<file path="src/rtl/ov7670_pixel_capture.sv">
// OV7670 RGB444 capture: pairs sensor bytes into 12-bit pixels and writes them
// to a linear frame buffer, skipping settle frames and flagging frame integrity.
module ov7670_pixel_capture #(
  parameter int H_PIX       = 640,
  parameter int V_PIX       = 480,
  parameter int SKIP_FRAMES = 2,
  parameter int ADDR_W      = 19
) (
  input  logic              i_pclk,
  input  logic              i_rst_pclk,
  input  logic              i_cap_en,
  input  logic              i_cam_vsync,
  input  logic              i_cam_href,
  input  logic [7:0]        i_cam_data,
  output logic              o_pix_wr,
  output logic [ADDR_W-1:0] o_pix_addr,
  output logic [11:0]       o_pix_data,
  output logic              o_frame_done,
  output logic              o_frame_ok,
  output logic              o_busy
);
  localparam int CW = ADDR_W + 1;
  localparam int BW = $clog2(2*H_PIX + 2);
  localparam int LW = $clog2(V_PIX + 2);
  localparam int SW = (SKIP_FRAMES > 0) ? $clog2(SKIP_FRAMES + 1) : 1;
  localparam logic [CW-1:0] PIX_TOT = CW'(H_PIX * V_PIX);
  localparam logic [BW-1:0] LINE_B  = BW'(2 * H_PIX);
  localparam logic [BW-1:0] BYTE_SAT = BW'(2 * H_PIX + 1);
  localparam logic [LW-1:0] LINES   = LW'(V_PIX);
  localparam logic [LW-1:0] LINE_SAT = LW'(V_PIX + 1);

  typedef enum logic [1:0] {IDLE, WAIT_VS, SKIP, CAPTURE} state_t;
  state_t state, state_n;

  logic          s1_vs, s2_vs, s1_href, s2_href;
  logic [7:0]    s1_data;
  logic [SW-1:0] skip_cnt;
  logic          phase;
  logic [3:0]    r_lat;
  logic [CW-1:0] pix_cnt;
  logic [BW-1:0] byte_cnt;
  logic [LW-1:0] line_cnt;
  logic          bad, end_pend;

  wire vs_rise  = s1_vs & ~s2_vs;
  wire vs_fall  = ~s1_vs & s2_vs;
  wire cap      = (state == CAPTURE);
  wire enter    = (state_n == CAPTURE) && !cap;
  wire frm_clr  = enter || (cap && vs_fall);
  wire pix_done = cap && s1_href && phase;
  wire room     = (pix_cnt < PIX_TOT);
  wire line_end = cap && s2_href && !s1_href;

  always_ff @(posedge i_pclk or posedge i_rst_pclk) begin
    if (i_rst_pclk) begin
      s1_vs <= 1'b0; s2_vs <= 1'b0; s1_href <= 1'b0; s2_href <= 1'b0; s1_data <= '0;
    end else begin
      s1_vs <= i_cam_vsync; s2_vs <= s1_vs;
      s1_href <= i_cam_href; s2_href <= s1_href;
      s1_data <= i_cam_data;
    end
  end

  always_comb begin
    state_n = state;
    case (state)
      IDLE:    if (i_cap_en) state_n = WAIT_VS;
      WAIT_VS: if (!i_cap_en) state_n = IDLE;
               else if (vs_rise) state_n = (SKIP_FRAMES == 0) ? CAPTURE : SKIP;
      SKIP:    if (!i_cap_en) state_n = IDLE;
               else if (vs_rise && skip_cnt == SW'(1)) state_n = CAPTURE;
      CAPTURE: if (vs_rise && !i_cap_en) state_n = IDLE;
      default: state_n = IDLE;
    endcase
  end

  always_ff @(posedge i_pclk or posedge i_rst_pclk) begin
    if (i_rst_pclk) begin
      state    <= IDLE;
      skip_cnt <= '0;
    end else begin
      state <= state_n;
      if (state == WAIT_VS && vs_rise) skip_cnt <= SW'(SKIP_FRAMES);
      else if (state == SKIP && vs_rise) skip_cnt <= skip_cnt - SW'(1);
    end
  end

  // Frame-end evaluation runs one cycle after vs_rise so a pixel completing on
  // that same cycle is already counted.
  always_ff @(posedge i_pclk or posedge i_rst_pclk) begin
    if (i_rst_pclk) begin
      phase <= 1'b0; r_lat <= '0; o_pix_wr <= 1'b0; o_pix_data <= '0; o_pix_addr <= '0;
      pix_cnt <= '0; byte_cnt <= '0; line_cnt <= '0; bad <= 1'b0; end_pend <= 1'b0;
      o_frame_done <= 1'b0; o_frame_ok <= 1'b0;
    end else begin
      phase <= cap && s1_href && !phase;
      if (cap && s1_href && !phase) r_lat <= s1_data[3:0];
      o_pix_wr <= pix_done && room;
      if (pix_done && room) o_pix_data <= {r_lat, s1_data};

      if (frm_clr) o_pix_addr <= '0;
      else if (o_pix_wr) o_pix_addr <= o_pix_addr + ADDR_W'(1);

      if (frm_clr) pix_cnt <= '0;
      else if (pix_done && room) pix_cnt <= pix_cnt + CW'(1);

      if (!cap || !s1_href) byte_cnt <= '0;
      else if (byte_cnt != BYTE_SAT) byte_cnt <= byte_cnt + BW'(1);

      if (frm_clr) line_cnt <= '0;
      else if (line_end && line_cnt != LINE_SAT) line_cnt <= line_cnt + LW'(1);

      if (frm_clr) bad <= 1'b0;
      else if ((line_end && byte_cnt != LINE_B) || (pix_done && !room)) bad <= 1'b1;

      end_pend     <= cap && vs_rise;
      o_frame_done <= end_pend;
      if (end_pend) o_frame_ok <= !bad && (pix_cnt == PIX_TOT) && (line_cnt == LINES);
    end
  end

  assign o_busy = (state != IDLE);
endmodule

</file>
<file path="config.mk">
export PLATFORM = asap7
export DESIGN_NAME = ov7670_pixel_capture
export DESIGN_NICKNAME = d
export VERILOG_FILES = /design/src/rtl/ov7670_pixel_capture.sv
export SDC_FILE = /design/constraint.sdc
export NUM_CORES = 1
export LEC_CHECK = 0
export ABC_AREA = 1
export BUFFER_PORTS_ARGS = -buffer_cell BUFx2_ASAP7_75t_R
export CORE_MARGIN = 1
export CORE_UTILIZATION = 45
export CORNER = BC
export DETAILED_ROUTE_END_ITERATION = 16
export PLACE_DENSITY_LB_ADDON = 0.25
export RECOVER_POWER = 100
export SETUP_SLACK_MARGIN = 5.0
export SLEW_MARGIN = 20
export SYNTH_ARGS = -nofsm -noshare
export SYNTH_HDL_FRONTEND = slang
export SYNTH_SLANG_ARGS = --single-unit
</file>
<file path="constraint.sdc">
# times in ps, capacitances in fF
create_clock -name i_pclk -period 300 [get_ports i_pclk]
set_clock_uncertainty 5 [all_clocks]
set_input_delay 30 -clock i_pclk [delete_from_list [all_inputs] [get_ports i_pclk]]
set_output_delay 30 -clock i_pclk [all_outputs]
set_load 2 [all_outputs]
</file>
# == After elaboration in Yosys (flattened, before gate mapping) ==
# Index checks and enable logic that the tools add are counted.
# word_totals
regBits,97
latch_bits,0
ramBits,0
rom_bits,0
in_bits,13
out_inout_bits,35
wordCells,93
memories,0
# op_classes
n_addsub,5
n_mul,0
div,0
order_cmp,1
n_eq_ne,10
shifts,0
n_mux,19
n_bitwise,4
reduce_logical,35
# op_table
operator,n
two-way mux 20 bit,2
two-way mux 19 bit,2
two-way mux 11 bit,2
inequality test 11 bit (second input constant),2
adder 20 x 1 -> 20 bit (second input constant),1
== test 20 x 19 -> 1 bit (second input constant),1
less-than comparator 20 x 19 -> 1 bit (second input constant),1
adder 19 x 1 -> 19 bit (second input constant),1
logical AND 1 bit,18
two-way mux 9 bit,2
two-way mux 2 bit,8
nonzero test 2 bit,7
adder 11 x 1 -> 11 bit (second input constant),1
adder 9 x 1 -> 9 bit (second input constant),1
== test 9 bit (second input constant),1
inequality test 9 bit (second input constant),1
case mux 2 bit (4 select lines),1
== test 2 bit (second input constant),3
logical NOT 1 bit,6
== test 2 x 1 -> 1 bit (second input constant),2
logical OR 1 bit,3
bitwise AND 1 bit,2
logical NOT 2 bit,1
two-way mux 1 bit,2
other kinds (2),3

# == Logic depth before layout (Yosys ltp) ==
# Gate-level depths: netlist (run 1).
# depth
depth_word,10
ltp_mapped,9
mapped_depth_nobuf,9

# == Least setup slack after synthesis (run 1) ==
# No wires, ideal clock.
# synth_timing
path_kind,register -> register
start,reg o_pix_addr[0]
end,reg o_pix_addr[8]
setup_ps,14.8
arrival_time_ps,180.9
t_required_ps,280.2
slack_ps,99.3
stages_incl_launch_ff,9
path_buffers,0
synth_period_minus_slack_ps,200.7
path_cell_list,DFFASRHQNx1 NOR2x1 AND2x2 NAND2x2 NOR2x2 NAND2x1 NOR2x1 NAND2x1 AND3x2
# synth_between
elab_chain_len,3
# synth_rtl
item,line,text
from (decl),16,"output logic [ADDR_W-1:0] o_pix_addr,"
from (signal assigned),102,else if (o_pix_wr) o_pix_addr <= o_pix_addr + ADDR_W'(1);
adder 19 x 1 -> 19 bit,102,
two-way mux 19 bit,102,
two-way mux 19 bit,101,if (frm_clr) o_pix_addr <= '0;
# No other way between the ends. The select of a mux whose other input is x is not followed.
# A chain may end at the register's enable or synchronous reset.

# == Final worst setup path (run 1) ==
# layout_timing
start,reg state[1]
end,reg line_cnt[3]
# layout_between
elab_chain_len,7
elab_cells_between_ends,21
cone_classes,eq/ne (4); mux (8); reduce/logical (9)
# layout_rtl
item,line,text
from (decl),33,"state_t state, state_n;"
from (signal assigned),82,state <= state_n;
two-way mux 2 bit (on tied branches),"71, 69",
two-way mux 2 bit (on tied branches),"70, 68",
case mux 2 bit (4 select lines),66,case (state)
== test 2 bit,48,wire enter = (state_n == CAPTURE) && !cap;
logical AND 1 bit,48,
logical OR 1 bit,49,wire frm_clr = enter || (cap && vs_fall);
two-way mux 9 bit or nonzero test 2 bit (tied branches),--,
to (signal assigned),111,else if (line_end && line_cnt != LINE_SAT) line_cnt <= line_cnt + LW'(1);
to (decl),42,logic [LW-1:0] line_cnt;
# Several ways; a longest one is shown, not always the timed one.

==> summary.txt, run 1 <==
Setup path
  • WS Path Type: flip-flop to flip-flop
  • Critical path's most frequent cell: INVx1_ASAP7_75t_R
  • Crit-path max FO: 13
  • Critical Path Max Stage Delay: around 60 ps
  • Critical-path cell list: INVx1 > AND3x1 > AOI21x1 > INVx2 > NOR2x1 > INVx1 > OAI21x1
  • Arrival time at the worst endpoint: around 280 ps
  • Kind of end point of the critical path: flip-flop
  • Required time of the critical path: around 330 ps
  • Startpoint type of the worst setup path: flip-flop
  • Slowest cell on the critical path: DFFASRHQNx1_ASAP7_75t_R

Clocking
  • Total number of clock tree sinks: between 90 and 100
  • H-Tree Depth: 3
  • Later-pin clock latency in the skew report: about 49 ps
  • Total clock buffers created by CTS: 9
  • Maximum clock insertion buffer count: 2
  • Setup Buffers After CTS: 0
  • Clock tree from TritonCTS: built
  • CTS root buffer: BUFx4_ASAP7_75t_R
  • Clock edge transition at the registers on the reported setup and hold paths: 19 ps

Power and ir drop
  • Total power draw: just over 0.001 W
  • Maximum ir drop on the vdd rail: 3.46 mV
  • P_leak: between 30 and 40 nW
  • Ratio of total power to cell area: between 10,000 and 15,000 nW/um^2

Cells and area
  • Share of post-route cells with drive strength above 1: 22.3%
  • Area overhead of the layout relative to synthesis: 17.5%
  • Filler Cells Inserted: 869
  • Final #Nets: a little over 700
  • Post-route non-filler standard cell count: between 800 and 900
  • Inserted Diodes: 0

STA
  • Total of endpoints with negative setup slack in the final report: 0
  • Crit path time final: about 260 ps
  • Final Slew Violations: 0
  • RSZ-0062 raised after global routing: false
  • Worst relative slew slack: approximately 43%
  • Slew at the pin closest to its max-slew limit: ~180 ps
  • Timing-limited maximum frequency: between 3 and 4 GHz
  • Final period util: approximately 85%
  • Setup TNS: 0 ps
  • Fin Hold WS: 5.10 ps
  • Hold violation total from the final report: 0
  • Min setup slack post-route: 44.8 ps

Logic synthesis
  • Xor/xnor cell area share of the yosys netlist: 1.28%
  • Number of storage elements in the synthesis netlist: 97
  • Cell type with the highest aggregate area in the netlist: DFFASRHQNx1_ASAP7_75t_R
  • Fraction of synthesized cell area taken by the top area cell type: roughly half
  • Number of distinct library cells after synthesis: 34
  • Post-synthesis sequential area ratio: ~49%
  • Mean area per synthesized cell: ~0.14 um^2
  • Cell area after technology mapping: roughly 75 um^2
  • Top-count cell post-synth: DFFASRHQNx1_ASAP7_75t_R
  • Total number of yosys warnings: 1
  • Dominant synthesized flop cell: DFFASRHQNx1_ASAP7_75t_R
  • Synthesized netlist cell count: roughly 530
  • Largest family of logic cells by synthesized area: simple AND/OR/NAND/NOR gates
  • Async set-or-reset flop fraction in the synthesized netlist: 100%
  • Cells taking the most area after synthesis: DFFASRHQNx1_ASAP7_75t_R, NOR2x1_ASAP7_75t_R, NAND2x1_ASAP7_75t_R, INVx1_ASAP7_75t_R, OAI21x1_ASAP7_75t_R
  • Adder and majority gate portion of the synthesized area: 0%
  • Simple-gate share of the synthesized area: between 20 and 30%
  • Synthesized-area fraction occupied by ao, oa, aoi and oai cells: ~15%
  • Most instantiated cells after synthesis: DFFASRHQNx1_ASAP7_75t_R, INVx1_ASAP7_75t_R, NOR2x1_ASAP7_75t_R

Route
  • Number of detailed-route iterations in the first pass: 4
  • Via count normalized by instance count: 6.21
  • Drt wl/cell: 1.57 um
  • Vias after detailed routing: 5,014
  • Starting DRC count in detailed routing: 146
  • DR DRC count: 0
  • Antenna viol nets, final: 0
  • Wire length reported by the detailed router: 1.27 mm

Global routing
  • Number of global-route vias before repair: 4,790
  • Global route total overflow: 0
  • Overall track demand over capacity in global routing: roughly 7%
  • Global routing usage on M2: between 10% and 20%
  • M3 usage: 14.7%
  • Layer with the highest usage after global routing: M2
  • Pin count of the biggest net entering global routing: 37
  • Wire length of the first global-routing pass: between 2 and 2.5 mm
  • M4 track demand over resource: approximately 2.2%

Floorplanning
  • Ports: 48
  • Die footprint: 222 um^2
  • Die X-Extent: 14.9 um
  • Core Footprint: around 160 um^2
  • Initial cell density of the core: a little under half
  • Number of standard-cell rows in the floorplan: 47
  • Die height: 14.9 um

Status
  • Result of the run: complete, no violations

Place
  • Routability cong.: about 0.58
  • HPWL Detailed: just over 900 um
  • Port Buf Inserts: 47
  • Placement Setup Slack: roughly 65 ps
  • Placed Instances: 763

Job
  • Total of max-cap violations: 0

Worst hold path
  • Hold crit path type: primary input to flip-flop
power breakdown:
group / internal [W] / total, W / switching [W]
Sequential: 0.000430 / 0.000507 / 0.0000769
Combinational: 0.000124 / 0.000264 / 0.000140
Clock: 0.000118 / 0.000265 / 0.000148
Total: 0.000672 / 0.00104 / 0.000364
metrics by stage:
step / utilization [%] / instance area [um^2]
after floorplan: - / 79.1
after global placement: 51.8 / 84.4
after detailed placement: 51.8 / 84.4
after CTS: 54.1 / 88.2
after global routing: 54.0 / 88.0
final: 54.0 / 88.0
cell usage in the layout (no fill, tap or decap):
cell type,netlist,final
NAND3x1_ASAP7_75t_R,7,7
INVx2_ASAP7_75t_R,3,1
OAI21x1_ASAP7_75t_R,29,29
TIEHIx1_ASAP7_75t_R,1,97
NAND2x1_ASAP7_75t_R,51,51
AND3x1_ASAP7_75t_R,37,38
OA22x2_ASAP7_75t_R,1,1
INVx1_ASAP7_75t_R,94,96
NOR2x1_ASAP7_75t_R,59,60
OAI22x1_ASAP7_75t_R,1,1
OR4x2_ASAP7_75t_R,1,1
BUFx8_ASAP7_75t_R,0,1
OR2x2_ASAP7_75t_R,1,1
AOI211x1_ASAP7_75t_R,2,2
NOR2x2_ASAP7_75t_R,4,3
BUFx4_ASAP7_75t_R,0,9
NAND2x2_ASAP7_75t_R,3,3
XOR2x2_ASAP7_75t_R,5,5
AND2x2_ASAP7_75t_R,22,22
OR3x1_ASAP7_75t_R,2,2
OA21x2_ASAP7_75t_R,22,22
AND4x1_ASAP7_75t_R,8,8
BUFx2_ASAP7_75t_R,3,86
OR4x1_ASAP7_75t_R,8,8
XNOR2x2_ASAP7_75t_R,1,1
AO32x1_ASAP7_75t_R,1,1
AO21x1_ASAP7_75t_R,36,36
NOR3x1_ASAP7_75t_R,5,5
BUFx12_ASAP7_75t_R,0,1
AND3x2_ASAP7_75t_R,2,1
OR5x1_ASAP7_75t_R,1,1
AOI21x1_ASAP7_75t_R,16,16
DFFASRHQNx1_ASAP7_75t_R,97,97
INVx3_ASAP7_75t_R,1,1
routing by layer:
layer	up-vias	routed length, um
M2	2819	502
M6	0	0
M4	29	106
M3	213	632
M7	-	0
M1	1953	-
M5	0	26
timing repair:
item	CTS	global route
hold buffers	32	0
gates resized for setup	0	0
hold endpoints to repair	37	0
endpoints found under the setup margin	0	0
cells by family after synthesis:
group | Yosys count
AOI/OAI and AO/OA | 108
DFF | 97
other | 1
xor gates and xnor gates | 6
buffers and inverters | 110
and+or+nand+nor | 211
sequential cells by signal, indices dropped and copies added, names as in the netlist, 2 cells and up:
| name | count |
|---|---|
| pix_cnt | 20 |
| line_cnt | 9 |
| skip_cnt | 2 |
| r_lat | 4 |
| byte_cnt | 11 |
| o_pix_data | 12 |
| state | 2 |
| o_pix_addr | 19 |
| s1_data | 8 |
final timing paths:
check,slack [ps],end,cells past startpoint,from
min in group asynchronous,31,o_pix_data[10]$_DFFE_PP0P_,3,i_rst_pclk
hold reg to reg,31,r_lat[1]$_DFFE_PP0P_,1,s1_data[1]$_DFF_PP0_
max in group asynchronous,140,pix_cnt[8]$_DFFE_PP0P_,4,i_rst_pclk
setup / recovery,45,line_cnt[3]$_DFFE_PP0P_,7,state[1]$_DFF_PP0_
hold / removal,5,state[1]$_DFF_PP0_,3,i_cap_en
setup reg to reg,45,line_cnt[3]$_DFFE_PP0P_,7,state[1]$_DFF_PP0_
cell type report:
type / instances / area [um^2] / area share, %
flip-flops and latches: 97 / 36.8 / 41.8
tie cells: 97 / 4.24 / 4.82
repair buffers: 84 / 6.12 / 6.96
well taps: 94 / 2.74 / 3.11
multi-input cells: 325 / 32.4 / 36.8
clock buffers: 13 / 1.47 / 1.67
inverters: 98 / 4.33 / 4.92
critical path, delay by kind of cell (launching register included):
family	cells	cell delay [ps]
buffers and inverters	3	70
AND/OR/NAND/NOR	2	61
flip-flops	1	60
AO/OA/AOI/OAI	2	41
Power figures use the tool's default switching activity.
==> run 2, diff against run 1 <==
clock period = 270 ps   (was 300 ps; I/O delays follow)
==> summary.txt, run 2 (synthesis gave the netlist of run 1 again) <==
Status
  • Result of the run: complete, no violations

Clocking
  • CTS root buffer: BUFx4_ASAP7_75t_R
  • Clock tree from TritonCTS: built
  • Later-pin clock latency in the skew report: 49 ps (about the same)
  • Setup Buffers After CTS: 0 (unchanged)
  • H-Tree Depth: 3 (unchanged)
  • Total clock buffers created by CTS: 9 (unchanged)
  • Total number of clock tree sinks: 97 (unchanged)
  • Clock edge transition at the registers on the reported setup and hold paths: 20 ps (about the same)
  • Maximum clock insertion buffer count: 2 (unchanged)

STA
  • Final period util: 87.7% (+2.6 points)
  • Worst relative slew slack: 36.9% (-6.6 points)
  • Timing-limited maximum frequency: 4.22 GHz (+7.8%)
  • Final Slew Violations: 0 (unchanged)
  • RSZ-0062 raised after global routing: false
  • Total of endpoints with negative setup slack in the final report: 0 (unchanged)
  • Fin Hold WS: 5.71 ps (+0.601 ps)
  • Hold violation total from the final report: 0 (unchanged)
  • Slew at the pin closest to its max-slew limit: 202 ps (+21.2 ps)
  • Setup TNS: 0 ps (unchanged)
  • Min setup slack post-route: 33.2 ps (-11.6 ps)
  • Crit path time final: 237 ps (-18.4 ps)

Route
  • Vias after detailed routing: 5,047 (+0.66%)
  • Wire length reported by the detailed router: 1.29 mm (+1.8%)
  • DR DRC count: 0 (unchanged)
  • Via count normalized by instance count: 6.22 (+0.16%)
  • Detail Route M4 WL: 102 um (-3.8%)
  • Drt wl/cell: 1.59 um (+1.3%)
  • Starting DRC count in detailed routing: 121 (-17%)
  • M2 layer wirelength in the final routing: 509 um (+1.4%)
  • Antenna viol nets, final: 0 (unchanged)
  • Number of detailed-route iterations in the first pass: 2 (-2)
  • Detail Route M3 WL: 650 um (+2.8%)

Place
  • Routability cong.: 0.580 (about the same)
  • Port Buf Inserts: 47 (unchanged)
  • Placement Setup Slack: 42.2 ps (-22.5 ps)
  • HPWL Detailed: 955 um (+3.9%)
  • Placed Instance Area: 84.6 um^2 (+0.24%)

Setup path
  • Arrival time at the worst endpoint: 275 ps (-9 ps)
  • Critical Path Max Stage Delay: 61 ps (about the same)
  • WS Path Type: flip-flop to flip-flop
  • Startpoint type of the worst setup path: flip-flop
  • Critical path's most frequent cell: INVx1_ASAP7_75t_R
  • Required time of the critical path: 308 ps (-21 ps)
  • Critical-path cell list: INVx1 > AND3x1 > AOI21x1 > INVx2 > NOR2x2 > INVx1 > OAI21x1
  • Slowest cell on the critical path: DFFASRHQNx1_ASAP7_75t_R
  • Crit-path max FO: 13 (unchanged)
  • Kind of end point of the critical path: flip-flop

Global routing
  • Number of global-route vias before repair: 4,741 (-1.0%)
  • Pin count of the biggest net entering global routing: 31 (-16%)
  • Global routing usage on M2: 16.1% (-0.10 points)
  • Wire length of the first global-routing pass: 2.15 mm (+0.19%)
  • Overall track demand over capacity in global routing: 7.33% (+0.13 points)
  • Layer with the highest usage after global routing: M2
  • M4 track demand over resource: 2.13% (-0.035 points)
  • Global route total overflow: 0 (unchanged)
  • M3 usage: 15.3% (+0.64 points)

Cells and area
  • Inserted Diodes: 0 (unchanged)
  • Leading registers by flop count: pix_cnt (20), o_pix_addr (19), o_pix_data (12)
  • Final #Nets: 727 (+0.28%)
  • Design Area, Final: 88.4 um^2 (+0.36%)
  • Area overhead of the layout relative to synthesis: 18.0%
  • Share of post-route cells with drive strength above 1: 22.6% (+0.29 points)
  • Largest register by flop count: pix_cnt
  • Filler Cells Inserted: 885 (+1.8%)
  • Leading cell types in the layout, fill and taps excluded: DFFASRHQNx1_ASAP7_75t_R, TIEHIx1_ASAP7_75t_R, INVx1_ASAP7_75t_R
  • Flip-flop count of the largest register after layout: 20 (unchanged)

Floorplanning
  • Initial cell density of the core: 45.9% (unchanged)
  • Ports: 48 (unchanged)
  • Die height: 14.9 um (unchanged)
  • Number of standard-cell rows in the floorplan: 47 (unchanged)
  • Die X-Extent: 14.9 um (unchanged)
  • Core Footprint: 163 um^2 (unchanged)
  • Die footprint: 222 um^2 (unchanged)

Job
  • Total of max-cap violations: 0 (unchanged)

Worst hold path
  • Hold crit path type: primary input to flip-flop

Power and ir drop
  • Ratio of total power to cell area: 13,200 nW/um^2 (+12%)
  • Total power draw: 0.00116 W (+12%)
  • Maximum ir drop on the vdd rail: 3.20 mV (-7.6%)
  • P_leak: 40.4 nW (+1.2%)
run 2: cell types whose count changed in the layout (fill, tap and decap cells not counted), sizes merged:
cell  before  now
BUF       97   99
INV       98  100
run 2: metal layers:
| metal | vias up | part of all wire [%] |
|---|---|---|
| M3 | 225 | 50 |
| M4 | 27 | 7.9 |
| M1 | 1959 | - |
| M6 | 0 | 0 |
| M2 | 2836 | 39 |
| M7 | - | 0 |
| M5 | 0 | 2.2 |
run 2: what timing repair did:
action / CTS / global route
resized for setup: 0 / 0
hold endpoints to repair: 37 / 0
hold buffers: 33 / 0
run 2: through the flow:
stage,utilization [%],instances
floorplan,-,629
global placement,51.9,764
detailed placement,51.9,764
CTS,54.4,812
global route,54.2,812
finish,54.2,812
run 2: worst paths after layout:
path / start / to / slack [ps] / cells after the start
worst max-delay path: state[1]$_DFF_PP0_ / line_cnt[3]$_DFFE_PP0P_ / 33 / 7
worst min-delay path: i_cam_data[7] / s1_data[7]$_DFF_PP0_ / 6 / 4
worst max register to register: state[1]$_DFF_PP0_ / line_cnt[3]$_DFFE_PP0P_ / 33 / 7
worst min register to register: s1_data[2]$_DFF_PP0_ / r_lat[2]$_DFFE_PP0P_ / 35 / 1
max in group asynchronous: i_rst_pclk / line_cnt[5]$_DFFE_PP0P_ / 128 / 4
min in group asynchronous: i_rst_pclk / pix_cnt[15]$_DFFE_PP0P_ / 34 / 3
run 2: cell type report:
type                       count  area, um^2  share of cell area [%]
timing repair buffer          86        6.36                    7.19
tap                           94        2.74                    3.10
multi-input combinational    325        32.3                    36.6
sequential                    97        36.8                    41.6
clock buffer                  13        1.47                    1.67
tie                           97        4.24                    4.80
inverter                      98        4.33                    4.90
clock inverter                 2       0.146                   0.165
run 2: power by group:
group / total [W] / internal [W] / switching, W / leakage [nW]
logic: 0.000296 / 0.000139 / 0.000157 / 28.9
registers: 0.000561 / 0.000477 / 0.0000835 / 10.3
clock network: 0.000306 / 0.000135 / 0.000172 / 1.25
total: 0.00116 / 0.000751 / 0.000413 / 40.4
run 2: critical path, delay by kind of cell (launching register included):
family          cells  cell delay, ps
buf+inv             3              72
flops               1              61
simple gates        2              59
compound gates      2              30
